**config.mk**
```make
export PLATFORM = ihp-sg13g2
export DESIGN_NAME = fc_layer_sequencer
export DESIGN_NICKNAME = d
export VERILOG_FILES = /design/src/rtl/fc_layer_sequencer.sv
export SDC_FILE = /design/constraint.sdc
export NUM_CORES = 2
export LEC_CHECK = 0
export BUFFER_PORTS_ARGS = -buffer_cell sg13g2_buf_2
export CAP_MARGIN = 25
export CORE_MARGIN = 18
export CORE_UTILIZATION = 45
export CTS_CLUSTER_SIZE = 7
export DETAILED_ROUTE_END_ITERATION = 10
export PLACE_DENSITY = 0.7
export SKIP_LAST_GASP = 1
export SYNTH_ARGS = -nofsm -noshare
export SYNTH_HDL_FRONTEND = slang
export SYNTH_SLANG_ARGS = --single-unit
export TNS_END_PERCENT = 10
```
**constraint.sdc**
```tcl
create_clock -name clk -period 1.9 [get_ports clk]
set_input_delay 0.38 -clock clk [delete_from_list [all_inputs] [get_ports clk]]
set_output_delay 0.38 -clock clk [all_outputs]
set_load 0.02 [all_outputs]
```
**src/rtl/fc_layer_sequencer.sv**
```systemverilog
// fc_layer_sequencer: serial activation loader, settle/capture timer and requantizing result streamer for one FC layer
module fc_layer_sequencer #(
    parameter int WIDTH   = 8,
    parameter int IN      = 128,
    parameter int NEURONS = 10,
    parameter int SUM_W   = 23,
    parameter int SHIFT   = 7,
    parameter int SETTLE  = 2
) (
    input  logic                         clk,
    input  logic                         rst,
    input  logic [WIDTH-1:0]             in_data,
    input  logic                         in_valid,
    input  logic                         in_last,
    output logic                         in_ready,
    output logic [IN*WIDTH-1:0]          x_bus,
    input  logic [NEURONS*SUM_W-1:0]     z_bus,
    output logic [WIDTH-1:0]             out_data,
    output logic [$clog2(NEURONS)-1:0]   out_idx,
    output logic                         out_valid,
    output logic                         out_last,
    input  logic                         out_ready,
    output logic                         busy,
    output logic                         err
);
    localparam int IW = $clog2(IN);
    localparam int OW = $clog2(NEURONS);
    localparam int CW = $clog2(SETTLE + 2);
    localparam logic [SUM_W:0] RND  = (SUM_W+1)'((1 << SHIFT) >> 1);
    localparam logic [SUM_W:0] MAXV = (SUM_W+1)'((1 << WIDTH) - 1);

    typedef enum logic {S_FILL, S_WAIT} state_t;

    state_t            state, state_nxt;
    logic [IW-1:0]     idx;
    logic [CW-1:0]     cnt;
    logic [WIDTH-1:0]  res [NEURONS];
    logic [OW-1:0]     nidx;
    logic              accept, at_end, capture;

    function automatic logic [WIDTH-1:0] rq(input logic [SUM_W-1:0] z);
        logic [SUM_W:0] r;
        r = {1'b0, z} + RND;
        r = r >> SHIFT;
        return (r > MAXV) ? MAXV[WIDTH-1:0] : r[WIDTH-1:0];
    endfunction

    assign accept  = in_valid & in_ready;
    assign at_end  = idx == IW'(IN - 1);
    assign capture = state == S_WAIT && cnt == '0 && !out_valid;
    assign nidx    = out_idx + 1'b1;

    always_ff @(posedge clk)
        state <= rst ? S_FILL : state_nxt;

    always_comb
        state_nxt = state == S_FILL ? ((accept && at_end) ? S_WAIT : S_FILL)
                                    : (capture ? S_FILL : S_WAIT);

    always_comb begin
        in_ready = !rst && state == S_FILL;
        busy     = idx != '0 || state == S_WAIT || out_valid;
        out_last = out_valid && out_idx == OW'(NEURONS - 1);
    end

    always_ff @(posedge clk) begin
        if (rst) begin
            idx       <= '0;
            cnt       <= '0;
            x_bus     <= '0;
            err       <= 1'b0;
            out_valid <= 1'b0;
            out_idx   <= '0;
            out_data  <= '0;
            for (int n = 0; n < NEURONS; n++) res[n] <= '0;
        end else begin
            err <= 1'b0;
            if (accept) begin
                x_bus[idx*WIDTH +: WIDTH] <= in_data;
                idx <= (at_end || in_last) ? '0 : idx + 1'b1;
                err <= at_end ? !in_last : in_last;
                if (at_end) cnt <= CW'(SETTLE);
            end else if (state == S_WAIT && cnt != '0) begin
                cnt <= cnt - 1'b1;
            end
            // capture waits for an idle output side so undrained results are never overwritten
            if (capture) begin
                for (int n = 0; n < NEURONS; n++) res[n] <= rq(z_bus[n*SUM_W +: SUM_W]);
                out_valid <= 1'b1;
                out_idx   <= '0;
                out_data  <= rq(z_bus[SUM_W-1:0]);
            end else if (out_valid && out_ready) begin
                out_valid <= !out_last;
                out_idx   <= out_last ? '0 : nidx;
                out_data  <= out_last ? res[0] : res[nidx];
            end
        end
    end
endmodule

```
**ihp-sg13g2_excerpts/config.mk**
```make
# Excerpt of ihp-sg13g2/config.mk
# A value set with ?= is a default, which the design's own settings replace.
export DONT_USE_CELLS += \
sg13g2_lgcp_1 \
sg13g2_sighold \
sg13g2_slgcp_1 \
sg13g2_dfrbp_2
export IO_PLACER_V ?= Metal2
export IO_PLACER_H ?= Metal3
export CORE_MARGIN ?= 17.5
export PLACE_DENSITY ?= 0.65
export MIN_ROUTING_LAYER    ?= Metal2
export MAX_ROUTING_LAYER    ?= Metal5
```
**ihp-sg13g2_excerpts/tech.lef**
```lef
# Excerpt of ihp-sg13g2/lef/sg13g2_tech.lef
LAYER Metal2
  TYPE ROUTING ;
  DIRECTION VERTICAL ;
  PITCH 0.48 ;
  WIDTH 0.20 ;
END Metal2
LAYER Metal3
  TYPE ROUTING ;
  DIRECTION HORIZONTAL ;
  PITCH 0.42 ;
  WIDTH 0.20 ;
END Metal3
LAYER Metal4
  TYPE ROUTING ;
  DIRECTION VERTICAL ;
  PITCH 0.48 ;
  WIDTH 0.20 ;
END Metal4
LAYER Metal5
  TYPE ROUTING ;
  DIRECTION HORIZONTAL ;
  PITCH 0.42 ;
  WIDTH 0.20 ;
END Metal5
# Excerpt of ihp-sg13g2/lef/sg13g2_stdcell.lef
SITE CoreSite
  CLASS CORE ;
  SIZE 0.48 BY 3.78 ;
END CoreSite
```
**ihp-sg13g2_excerpts/setRC.tcl**
```tcl
# Excerpt of ihp-sg13g2/setRC.tcl
# Resistance in kohm and capacitance in pF, per um of wire. Final timing uses extracted values instead.
set_layer_rc -layer Metal2 -resistance 2.53519E-03 -capacitance 1.69121E-04
set_layer_rc -layer Metal3 -resistance 1.54329E-03 -capacitance 1.82832E-04
set_layer_rc -layer Metal4 -resistance 6.31424E-04 -capacitance 1.66454E-04
set_layer_rc -layer Metal5 -resistance 6.84051E-04 -capacitance 8.57431E-05
set_wire_rc -signal -resistance 2.07259E-03 -capacitance 1.73072E-04
set_wire_rc -clock -resistance 2.48603E-03 -capacitance 1.44812E-04
```
**ihp-sg13g2_excerpts/cells.lib**
```liberty
/* Excerpt of the cell library that the flow read, with its values unchanged. Cells: for some kinds
   of gate, the type with the most total area after synthesis. It also covers part of the worst
   setup path after layout. Delay tables are given for some arcs of that path, cut to the rows and
   columns near its slews and loads. Everything else is left out. */
/* ihp-sg13g2/lib/sg13g2_stdcell_typ_1p20V_25C.lib */
library (sg13g2_stdcell_typ_1p20V_25C) {
  delay_model : table_lookup;
  capacitive_load_unit (1,pf);
  leakage_power_unit : "1pW";
  time_unit : "1ns";
  voltage_unit : "1V";
  nom_temperature : 25;
  nom_voltage : 1.2;
  operating_conditions (sg13g2_stdcell_typ_1p20V_25C) {
    process : 1;
    temperature : 25;
    voltage : 1.2;
  }
  lu_table_template (TIMING_DELAY_7x7ds1) {
    variable_1 : input_net_transition;
    variable_2 : total_output_net_capacitance;
  }
  cell (sg13g2_a21oi_1) {
    area : 9.072;
    cell_leakage_power : 114.477;
    pin (Y) {
      direction : "output";
      function : "!((A1*A2)+B1)";
      max_capacitance : 0.3;
    }
    pin (A1) {
      direction : "input";
      capacitance : 0.00301392;
      rise_capacitance : 0.00298592;
      fall_capacitance : 0.00304192;
    }
    pin (A2) {
      direction : "input";
      capacitance : 0.00304949;
      rise_capacitance : 0.00309582;
      fall_capacitance : 0.00300316;
    }
    pin (B1) {
      direction : "input";
      capacitance : 0.00287829;
      rise_capacitance : 0.0029488;
      fall_capacitance : 0.00280779;
    }
  }
  cell (sg13g2_and4_1) {
    area : 14.5152;
    pin (X) {
      direction : "output";
      function : "(A*B*C*D)";
      max_capacitance : 0.3;
      timing () {
        related_pin : "D";
        timing_sense : positive_unate;
        timing_type : combinational;
        cell_rise (TIMING_DELAY_7x7ds1) {
          index_1 ("0.174, 0.3294, 0.6408");
          index_2 ("0.0234, 0.039, 0.0648");
          values ( \
            "0.272422, 0.317811, 0.390374", \
            "0.306693, 0.352879, 0.425586", \
            "0.358678, 0.406037, 0.478739" \
          );
        }
      }
    }
    pin (A) {
      direction : "input";
      capacitance : 0.00236977;
      rise_capacitance : 0.0023564;
      fall_capacitance : 0.00238314;
    }
    pin (B) {
      direction : "input";
      capacitance : 0.00249579;
      rise_capacitance : 0.00253026;
      fall_capacitance : 0.00246131;
    }
    pin (C) {
      direction : "input";
      capacitance : 0.00249119;
      rise_capacitance : 0.00253497;
      fall_capacitance : 0.00244741;
    }
    pin (D) {
      direction : "input";
      capacitance : 0.00249915;
      rise_capacitance : 0.00255237;
      fall_capacitance : 0.00244592;
    }
  }
  cell (sg13g2_buf_2) {
    area : 9.072;
    pin (X) {
      direction : "output";
      function : "A";
      max_capacitance : 0.6;
      timing () {
        related_pin : "A";
        timing_sense : positive_unate;
        timing_type : combinational;
        cell_rise (TIMING_DELAY_7x7ds1) {
          index_1 ("0.0966, 0.174, 0.3294, 0.6408");
          index_2 ("0.001, 0.0468");
          values ( \
            "0.0935084, 0.164723", \
            "0.117733, 0.190429", \
            "0.152792, 0.229717", \
            "0.200937, 0.287749" \
          );
        }
      }
    }
    pin (A) {
      direction : "input";
      capacitance : 0.00261926;
      rise_capacitance : 0.002663;
      fall_capacitance : 0.00257552;
    }
  }
  cell (sg13g2_dfrbpq_1) {
    area : 48.9888;
    cell_leakage_power : 510.516;
    pin (Q) {
      direction : "output";
      function : "IQ";
      max_capacitance : 0.3;
      timing () {
        related_pin : "CLK";
        timing_sense : non_unate;
        timing_type : rising_edge;
        cell_rise (TIMING_DELAY_7x7ds1) {
          index_1 ("0.0186, 0.0966, 0.174");
          index_2 ("0.0648, 0.108");
          values ( \
            "0.336742, 0.456284", \
            "0.374646, 0.494267", \
            "0.400172, 0.519756" \
          );
        }
      }
    }
    pin (CLK) {
      direction : "input";
      capacitance : 0.00276968;
      rise_capacitance : 0.00296935;
      fall_capacitance : 0.00253673;
    }
    pin (D) {
      direction : "input";
      capacitance : 0.00141962;
      rise_capacitance : 0.00140953;
      fall_capacitance : 0.00142972;
    }
    pin (RESET_B) {
      direction : "input";
      capacitance : 0.00508666;
      rise_capacitance : 0.00509659;
      fall_capacitance : 0.00507838;
    }
    ff (IQ,IQN) {
      clear : "RESET_B'";
      clocked_on : "CLK";
      next_state : "D";
    }
  }
  cell (sg13g2_mux2_1) {
    area : 18.144;
    cell_leakage_power : 246.339;
    pin (X) {
      direction : "output";
      function : "(!S*A0)+(S*A1)";
      max_capacitance : 0.3;
    }
    pin (A0) {
      direction : "input";
      capacitance : 0.00278055;
      rise_capacitance : 0.00282301;
      fall_capacitance : 0.00273808;
    }
    pin (A1) {
      direction : "input";
      capacitance : 0.00288461;
      rise_capacitance : 0.0029269;
      fall_capacitance : 0.00284232;
    }
    pin (S) {
      direction : "input";
      capacitance : 0.00505031;
      rise_capacitance : 0.00509659;
      fall_capacitance : 0.00500403;
    }
  }
  cell (sg13g2_nand2_1) {
    area : 7.2576;
    cell_leakage_power : 81.2456;
    pin (Y) {
      direction : "output";
      function : "!(A*B)";
      max_capacitance : 0.3;
    }
    pin (A) {
      direction : "input";
      capacitance : 0.00288593;
      rise_capacitance : 0.00292764;
      fall_capacitance : 0.00284422;
    }
    pin (B) {
      direction : "input";
      capacitance : 0.00297812;
      rise_capacitance : 0.00309603;
      fall_capacitance : 0.0028602;
    }
  }
  cell (sg13g2_nor2b_1) {
    area : 9.072;
    pin (Y) {
      direction : "output";
      function : "!(A+!B_N)";
      max_capacitance : 0.3;
      timing () {
        related_pin : "B_N";
        timing_sense : positive_unate;
        timing_type : combinational;
        cell_rise (TIMING_DELAY_7x7ds1) {
          index_1 ("0.0966, 0.174, 0.3294, 0.6408");
          index_2 ("0.001, 0.0234");
          values ( \
            "0.105429, 0.236985", \
            "0.126989, 0.258726", \
            "0.15766, 0.290193", \
            "0.199678, 0.335331" \
          );
        }
      }
    }
    pin (A) {
      direction : "input";
      capacitance : 0.00292348;
      rise_capacitance : 0.00299738;
      fall_capacitance : 0.00284958;
    }
    pin (B_N) {
      direction : "input";
      capacitance : 0.00226593;
      rise_capacitance : 0.00229613;
      fall_capacitance : 0.00223574;
    }
  }
}
```
# ---- Word-level counts from Yosys, hierarchy flattened
# Memory sizes are Yosys's and may differ from the RTL's.
# Cells that the tools add are included.
dict set report op_classes {
  shift 2
  eq_ne 3
  n_lt_le_gt_ge 10
  reduce_logical 22
  addsub 14
  n_mux 40
  n_bitwise 13
}
# operator count
set ops {}
lappend ops {{1024-bit bitwise mux} 1}
lappend ops {{8-bit by 34-bit variable shift with 1024-bit output, first input constant} 1}
lappend ops {{8-bit by 34-bit variable part select with 1024-bit output} 1}
lappend ops {{23-bit by 7-bit adder with 24-bit output, second input constant} 10}
lappend ops {{8-bit two-way mux} 23}
lappend ops {{17-bit by 8-bit > comparator with 1-bit output, second input constant} 10}
lappend ops {{10-bit negator with 34-bit output} 1}
lappend ops {{1-bit two-way mux} 11}
lappend ops {{1-bit OR} 10}
lappend ops {{7-bit by 1-bit adder with 7-bit output, second input constant} 1}
lappend ops {{7-bit equality test, second input constant} 1}
lappend ops {{1-bit logical AND} 7}
lappend ops {{7-bit two-way mux} 1}
lappend ops {{7-bit nonzero test} 1}
lappend ops {{2-bit two-way mux} 3}
lappend ops {{2-bit nonzero test} 3}
lappend ops {{4-bit by 1-bit adder with 4-bit output, second input constant} 1}
lappend ops {{4-bit equality test, second input constant} 1}
lappend ops {{1-bit logical NOT} 4}
lappend ops {{4-bit two-way mux} 1}
lappend ops {{2-bit OR reduction} 2}
lappend ops {{1-bit logical OR} 3}
lappend ops {{2-bit logical NOT} 1}
lappend ops {{2-bit by 1-bit inequality test with 1-bit output, second input constant} 1}
lappend ops {{4 further kinds} 5}
dict set report word_totals {
  regBits 1048
  elab_cells 113
  in_bits 243
  mem_bits_rw 80
  memories 1
}
# memory depth word_bits rd rd_clocked_by_memory_dff write_ports line
set memory_table {}
lappend memory_table {res 10 8 2 0 10 37} ;# logic [WIDTH-1:0] res [NEURONS];

# ---- Logic depth before layout (Yosys ltp)
dict set report depth {
  word_depth 7
  mapped_depth 12
  ltp_nobuf 6
}

# ---- Least setup slack after synthesis
# No wires, ideal clock.
dict set report synth_timing {
  path_kind {in2reg}
  startpoint {input rst}
  endpoint {register x_bus[378]}
  t_arrival_ns 1.460
  setup_time_ns 0.122
  required_time_ns 1.778
  path_stages 11
  path_slack_ns 0.318
  cell_sequence {buf_2 or2_1 buf_4 inv_4 buf_4 nand3b_1 a21oi_1 buf_2 and2_1 buf_2 mux2_1}
}
dict set report synth_between {
  elab_chain_len 3
}
# element line
set synth_lines {}
lappend synth_lines {{start: declaration} 11} ;# input logic rst,
lappend synth_lines {{1-bit logical NOT} 61} ;# in_ready = !rst && state == S_FILL;
lappend synth_lines {{1-bit logical AND} 61}
lappend synth_lines {{via in_ready} 15} ;# output logic in_ready,
lappend synth_lines {{1-bit AND} 48} ;# assign accept = in_valid & in_ready;
lappend synth_lines {{end signal: indexed assignment} 79} ;# x_bus[idx*WIDTH +: WIDTH] <= in_data;
lappend synth_lines {{end: declaration} 16} ;# output logic [IN*WIDTH-1:0] x_bus,
# The timed path passes the listed nets, and every way through them passes these cells.
# A chain may end at the register's enable or synchronous reset.

# ---- Final worst setup path
dict set report layout_timing {
  startpoint {register out_idx[0]}
  endpoint {output out_last}
}
dict set report layout_between {
  elab_chain_len 2
}
# element line
set layout_lines {}
lappend layout_lines {{start: declaration} 19} ;# output logic [$clog2(NEURONS)-1:0] out_idx,
lappend layout_lines {{start signal: assignment} 94} ;# out_idx <= out_last ? '0 : nidx;
lappend layout_lines {{4-bit equality test} 63} ;# out_last = out_valid && out_idx == OW'(NEURONS - 1);
lappend layout_lines {{1-bit logical AND} 63}
lappend layout_lines {{end: declaration} 21} ;# output logic out_last,
# No other way between the ends.

# ---- Cells and area after synthesis, for the excerpt's cell types
# lib_cell count total_area_um2
set synth_cells_by_type {}
lappend synth_cells_by_type {dfrbpq_1 1128 55259.4}
lappend synth_cells_by_type {nand2_1 1216 8825.2}
lappend synth_cells_by_type {a21oi_1 776 7039.9}
lappend synth_cells_by_type {mux2_1 222 4028.0}
lappend synth_cells_by_type {buf_2 252 2286.1}
lappend synth_cells_by_type {nor2b_1 230 2086.6}
lappend synth_cells_by_type {and4_1 14 203.2}
lappend synth_cells_by_type {{types not in the excerpt (30)} 1830 17582.8}
lappend synth_cells_by_type {total 5668 97311.2}

# ---- Cell delays on the worst setup path of the routed design
# Extracted parasitics: loads include the wires, and delays are computed at the effective capacitance, not at the whole load.
dict set report layout_path_start {
  path_kind {reg2out}
  launch_clock_arrival_ns 0.4194
}
# lib_cell pins edges input_wire_delay_ns input_slew_ns fanout load_pF arc_delay_ns out_arrival_ns
set layout_path_arcs {}
lappend layout_path_arcs {dfrbpq_1 CLK->Q rise->rise 0.0000 0.0241 8 0.0708 0.3550 0.7744}
lappend layout_path_arcs {nor2b_1 B_N->Y rise->rise 0.0018 0.2902 3 0.0226 0.2775 1.0538}
lappend layout_path_arcs {and4_1 D->X rise->rise 0.0001 0.2117 7 0.0434 0.3383 1.3922}
lappend layout_path_arcs {buf_2 A->X rise->rise 0.0005 0.1905 1 0.0345 0.1742 1.5668}
dict set report layout_capture {
  t_arrival_ns 1.5682
  required_time_ns 1.5200
  path_slack_ns -0.0482
}

==> metrics <==
TritonCTS Buffers=approximately 210; Core Rows=122; Worst setup EP type=output port; first-pass GRT wire length=around 440000 um; initial antenna violation count=1; worst-path cell chain=nor2b_1 > and4_1 > buf_2; Critical Path RT=~1500 ps; area growth from synthesis to layout=31.4%; Max Cap Viol=0; half-perimeter wire length after placement=262000 um; Final Critical Period=between 1500 and 2000 ps; average cell area after synthesis=~17 um^2; diodes inserted=0; largest stage delay on the critical path=360 ps; Post-route DRC=0; n_taps=0; CTS tree=built; Final Hold Fails=0; number of DRC markers in iteration 0=a little under 4k; Hold Buf Count CTS=0; layout cell share with drive strength beyond 1=a little over a fifth; fmax=around 510 MHz; CTS root buffer=buf_16; Clock Latency Late Sink=approximately 440 ps; final worst-path cycle share=103%; Pwr Density=~450 nW/um^2; fin cells=~8.4k; unrepaired setup endpoints after global routing=yes; Worst IR Drop VDD=roughly 24 mV; Cell variety after synth=37; drt first pass iters=5; Synth Register Bits=about 1.1k; H-tree levels=5; pin count of the biggest net entering global routing=17; Die Width=about 500 um; vias per cell=slightly below 6; setup TNS=-129 ps; post-DR wirelength/cell=between 30 and 40 um; clk sinks=~1.1k; total gr overflow=0; Post-Synthesis Cells=between 5k and 6k; CP Max Fanout=8; Worst Clk Skew=27.8 ps; Max Slew Vio Count=0; number of global-route vias before repair=between 40k and 50k; Slew HR=70.5%; Worst Tran Pin Value=741 ps; min-delay worst type=in -> reg; final worst setup slack=-48.2 ps; via count=roughly 50k; post-route ant nets=0; Die Span Y=about 500 um; Routed WL=roughly 320000 um; startpoint types=register; failing checks=max-fanout violations, negative setup slack; fillers=between 10k and 15k; Post-Syn Area=between 90000 and 100000 um^2; critical path class=reg -> out; Routability Congestion=just over 0.6; ys flop type=dfrbpq_1; YS warnings=7; run status=complete, but fails checks; Leakage=6180 nW; core area=around 210000 um^2; crit path DAT=between 1500 and 2000 ps; pins over their fanout limit=1; Worst path slowest cell=dfrbpq_1; setup violators final=6; dpl cells=just over 8k; Tot GR Track Use=15.7%; clk slew on worst S/H paths=approximately 20 ps; net count of the finished layout=8647; register area share after synthesis=between 50% and 60%; Top Ports=~1.3k; die area=between 200000 and 300000 um^2; CTS Buffer Depth=4; initial core utilization=45.4%; PortBufs=1223
## final timing paths
| check | startpoint | endpoint | slack, ps | depth (start not counted) |
|---|---|---|---|---|
| hold reg to reg | res[2][7]$_SDFFCE_PN0P_ | res[2][7]$_SDFFCE_PN0P_ | 280 | 2 |
| hold / removal | z_bus[198] | res[8][7]$_SDFFCE_PN0P_ | 190 | 3 |
| setup / recovery | out_idx[0]$_SDFFE_PP0P_ | out_last | -50 | 3 |
| setup reg to reg | idx[4]$_SDFFE_PP0P_ | x_bus[353]$_SDFFE_PP0P_ | -30 | 9 |
## state kept, by name, indices dropped and copies added, names as in the netlist
signal     cells
state          1
err            1
out_data       8
x_bus       1024
idx            7
out_valid      1
out_idx        4
cnt            2
res           80
## kinds of logic (layout without fill, tap and decap cells)
logic type,after synthesis,in the layout,synth area share (%)
flip-flops,1128,1128,56.8
AND/OR/NAND/NOR,2443,2443,20.8
other,1,1128,0.00746
buffers and inverters,716,2327,6.58
multiplexers,234,234,4.61
XOR/XNOR,55,55,0.820
AO/OA/AOI/OAI,1091,1091,10.4
## cell type report
type / instances / area (um^2) / share of cell area [%]
flip-flops and latches: 1128 / 55300 / 43.2
tie cells: 1128 / 8190 / 6.40
clock buffers: 214 / 9710 / 7.59
clock inverters: 1 / 5.44 / 0.00426
multi-input cells: 3823 / 35800 / 28.0
inverters: 23 / 132 / 0.104
repair buffers: 2089 / 18800 / 14.7
## per-layer routing
layer	part of all wire, %	wire, um	global-route usage [%]	up-vias
Metal2	48	154000	37.0	23900
Metal3	45	144000	25.5	2096
Metal4	6.8	21600	1.39	66
Metal5	0.39	1230	0.117	-
Metal1	-	-	-	24000
## where the power goes
part           switching [W]  internal [W]  total (W)
clock network        0.00790        0.0164     0.0243
registers         0.00000671        0.0322     0.0322
logic                0.00115      0.000376    0.00152
## synth_stat cells (12+ instances only)
library cell	n	share of area, %
a22oi_1	14	0.16
a21o_1	35	0.46
a21oi_1	776	7.2
inv_1	21	0.12
xor2_1	13	0.19
buf_2	252	2.3
mux4_1	12	0.47
xnor2_1	42	0.63
nand2_1	1216	9.1
buf_8	18	0.44
nand4_1	52	0.58
nor4_1	40	0.45
o21ai_1	254	2.4
mux2_1	222	4.1
nand3_1	178	1.7
dfrbpq_1	1128	57
nor2b_1	230	2.1
nor2_1	194	1.4
nor4_2	18	0.40
buf_4	67	1.0
or2_1	44	0.41
nor3_1	135	1.3
and2_1	59	0.55
and4_1	14	0.21
or4_1	14	0.21
buf_1	356	2.7
nand2b_1	219	2.0
## cells in the final DEF, fill, tap and decap left out, types with 9 or more instances in the layout
cell | synthesis | layout
a21oi_2 | 7 | 9
nor2_1 | 194 | 189
and3_1 | 11 | 11
xnor2_1 | 42 | 42
inv_1 | 21 | 22
mux4_1 | 12 | 12
nor3_1 | 135 | 130
tiehi | 1 | 1128
nor4_1 | 40 | 39
nand2b_1 | 219 | 218
nor4_2 | 18 | 19
nand2_1 | 1216 | 1211
a21oi_1 | 776 | 774
nand3_1 | 178 | 178
a22oi_1 | 14 | 14
o21ai_1 | 254 | 254
buf_4 | 67 | 55
mux2_1 | 222 | 221
nor2b_1 | 230 | 229
a21o_1 | 35 | 35
and2_1 | 59 | 59
buf_16 | 0 | 214
nand2_2 | 6 | 11
buf_1 | 356 | 584
or2_1 | 44 | 43
xor2_1 | 13 | 13
or4_1 | 14 | 14
dfrbpq_1 | 1128 | 1126
and4_1 | 14 | 14
nand4_1 | 52 | 52
buf_2 | 252 | 1406
buf_8 | 18 | 44
## stage by stage
step,hold WS (ps),total power [W],cell area [um^2],worst slack (ps),util (%)
final,187,0.0580,128000,-48.2,59.7
after global routing,80.3,0.0590,128000,-195,59.7
after CTS,102,0.0579,128000,-235,59.5
after detailed placement,277,0.0339,118000,-234,55.0
after global placement,272,0.0339,118000,-248,55.0
after floorplan,262,0.0333,105000,318,-
## critical path, delay by kind of cell, from the launching register on
family	cells	cell delay (ps)
and+or+nand+nor	2	620
DFF	1	360
buffers and inverters	1	170
## timing repair
action,4_1_cts,5_1_grt
endpoints found under the hold margin,0,0
gates resized for setup,6,42
setup buffers,0,19
endpoints found under the setup margin,172,708
pin swaps,0,10
Note: power is estimated with default switching activity, not from simulation.
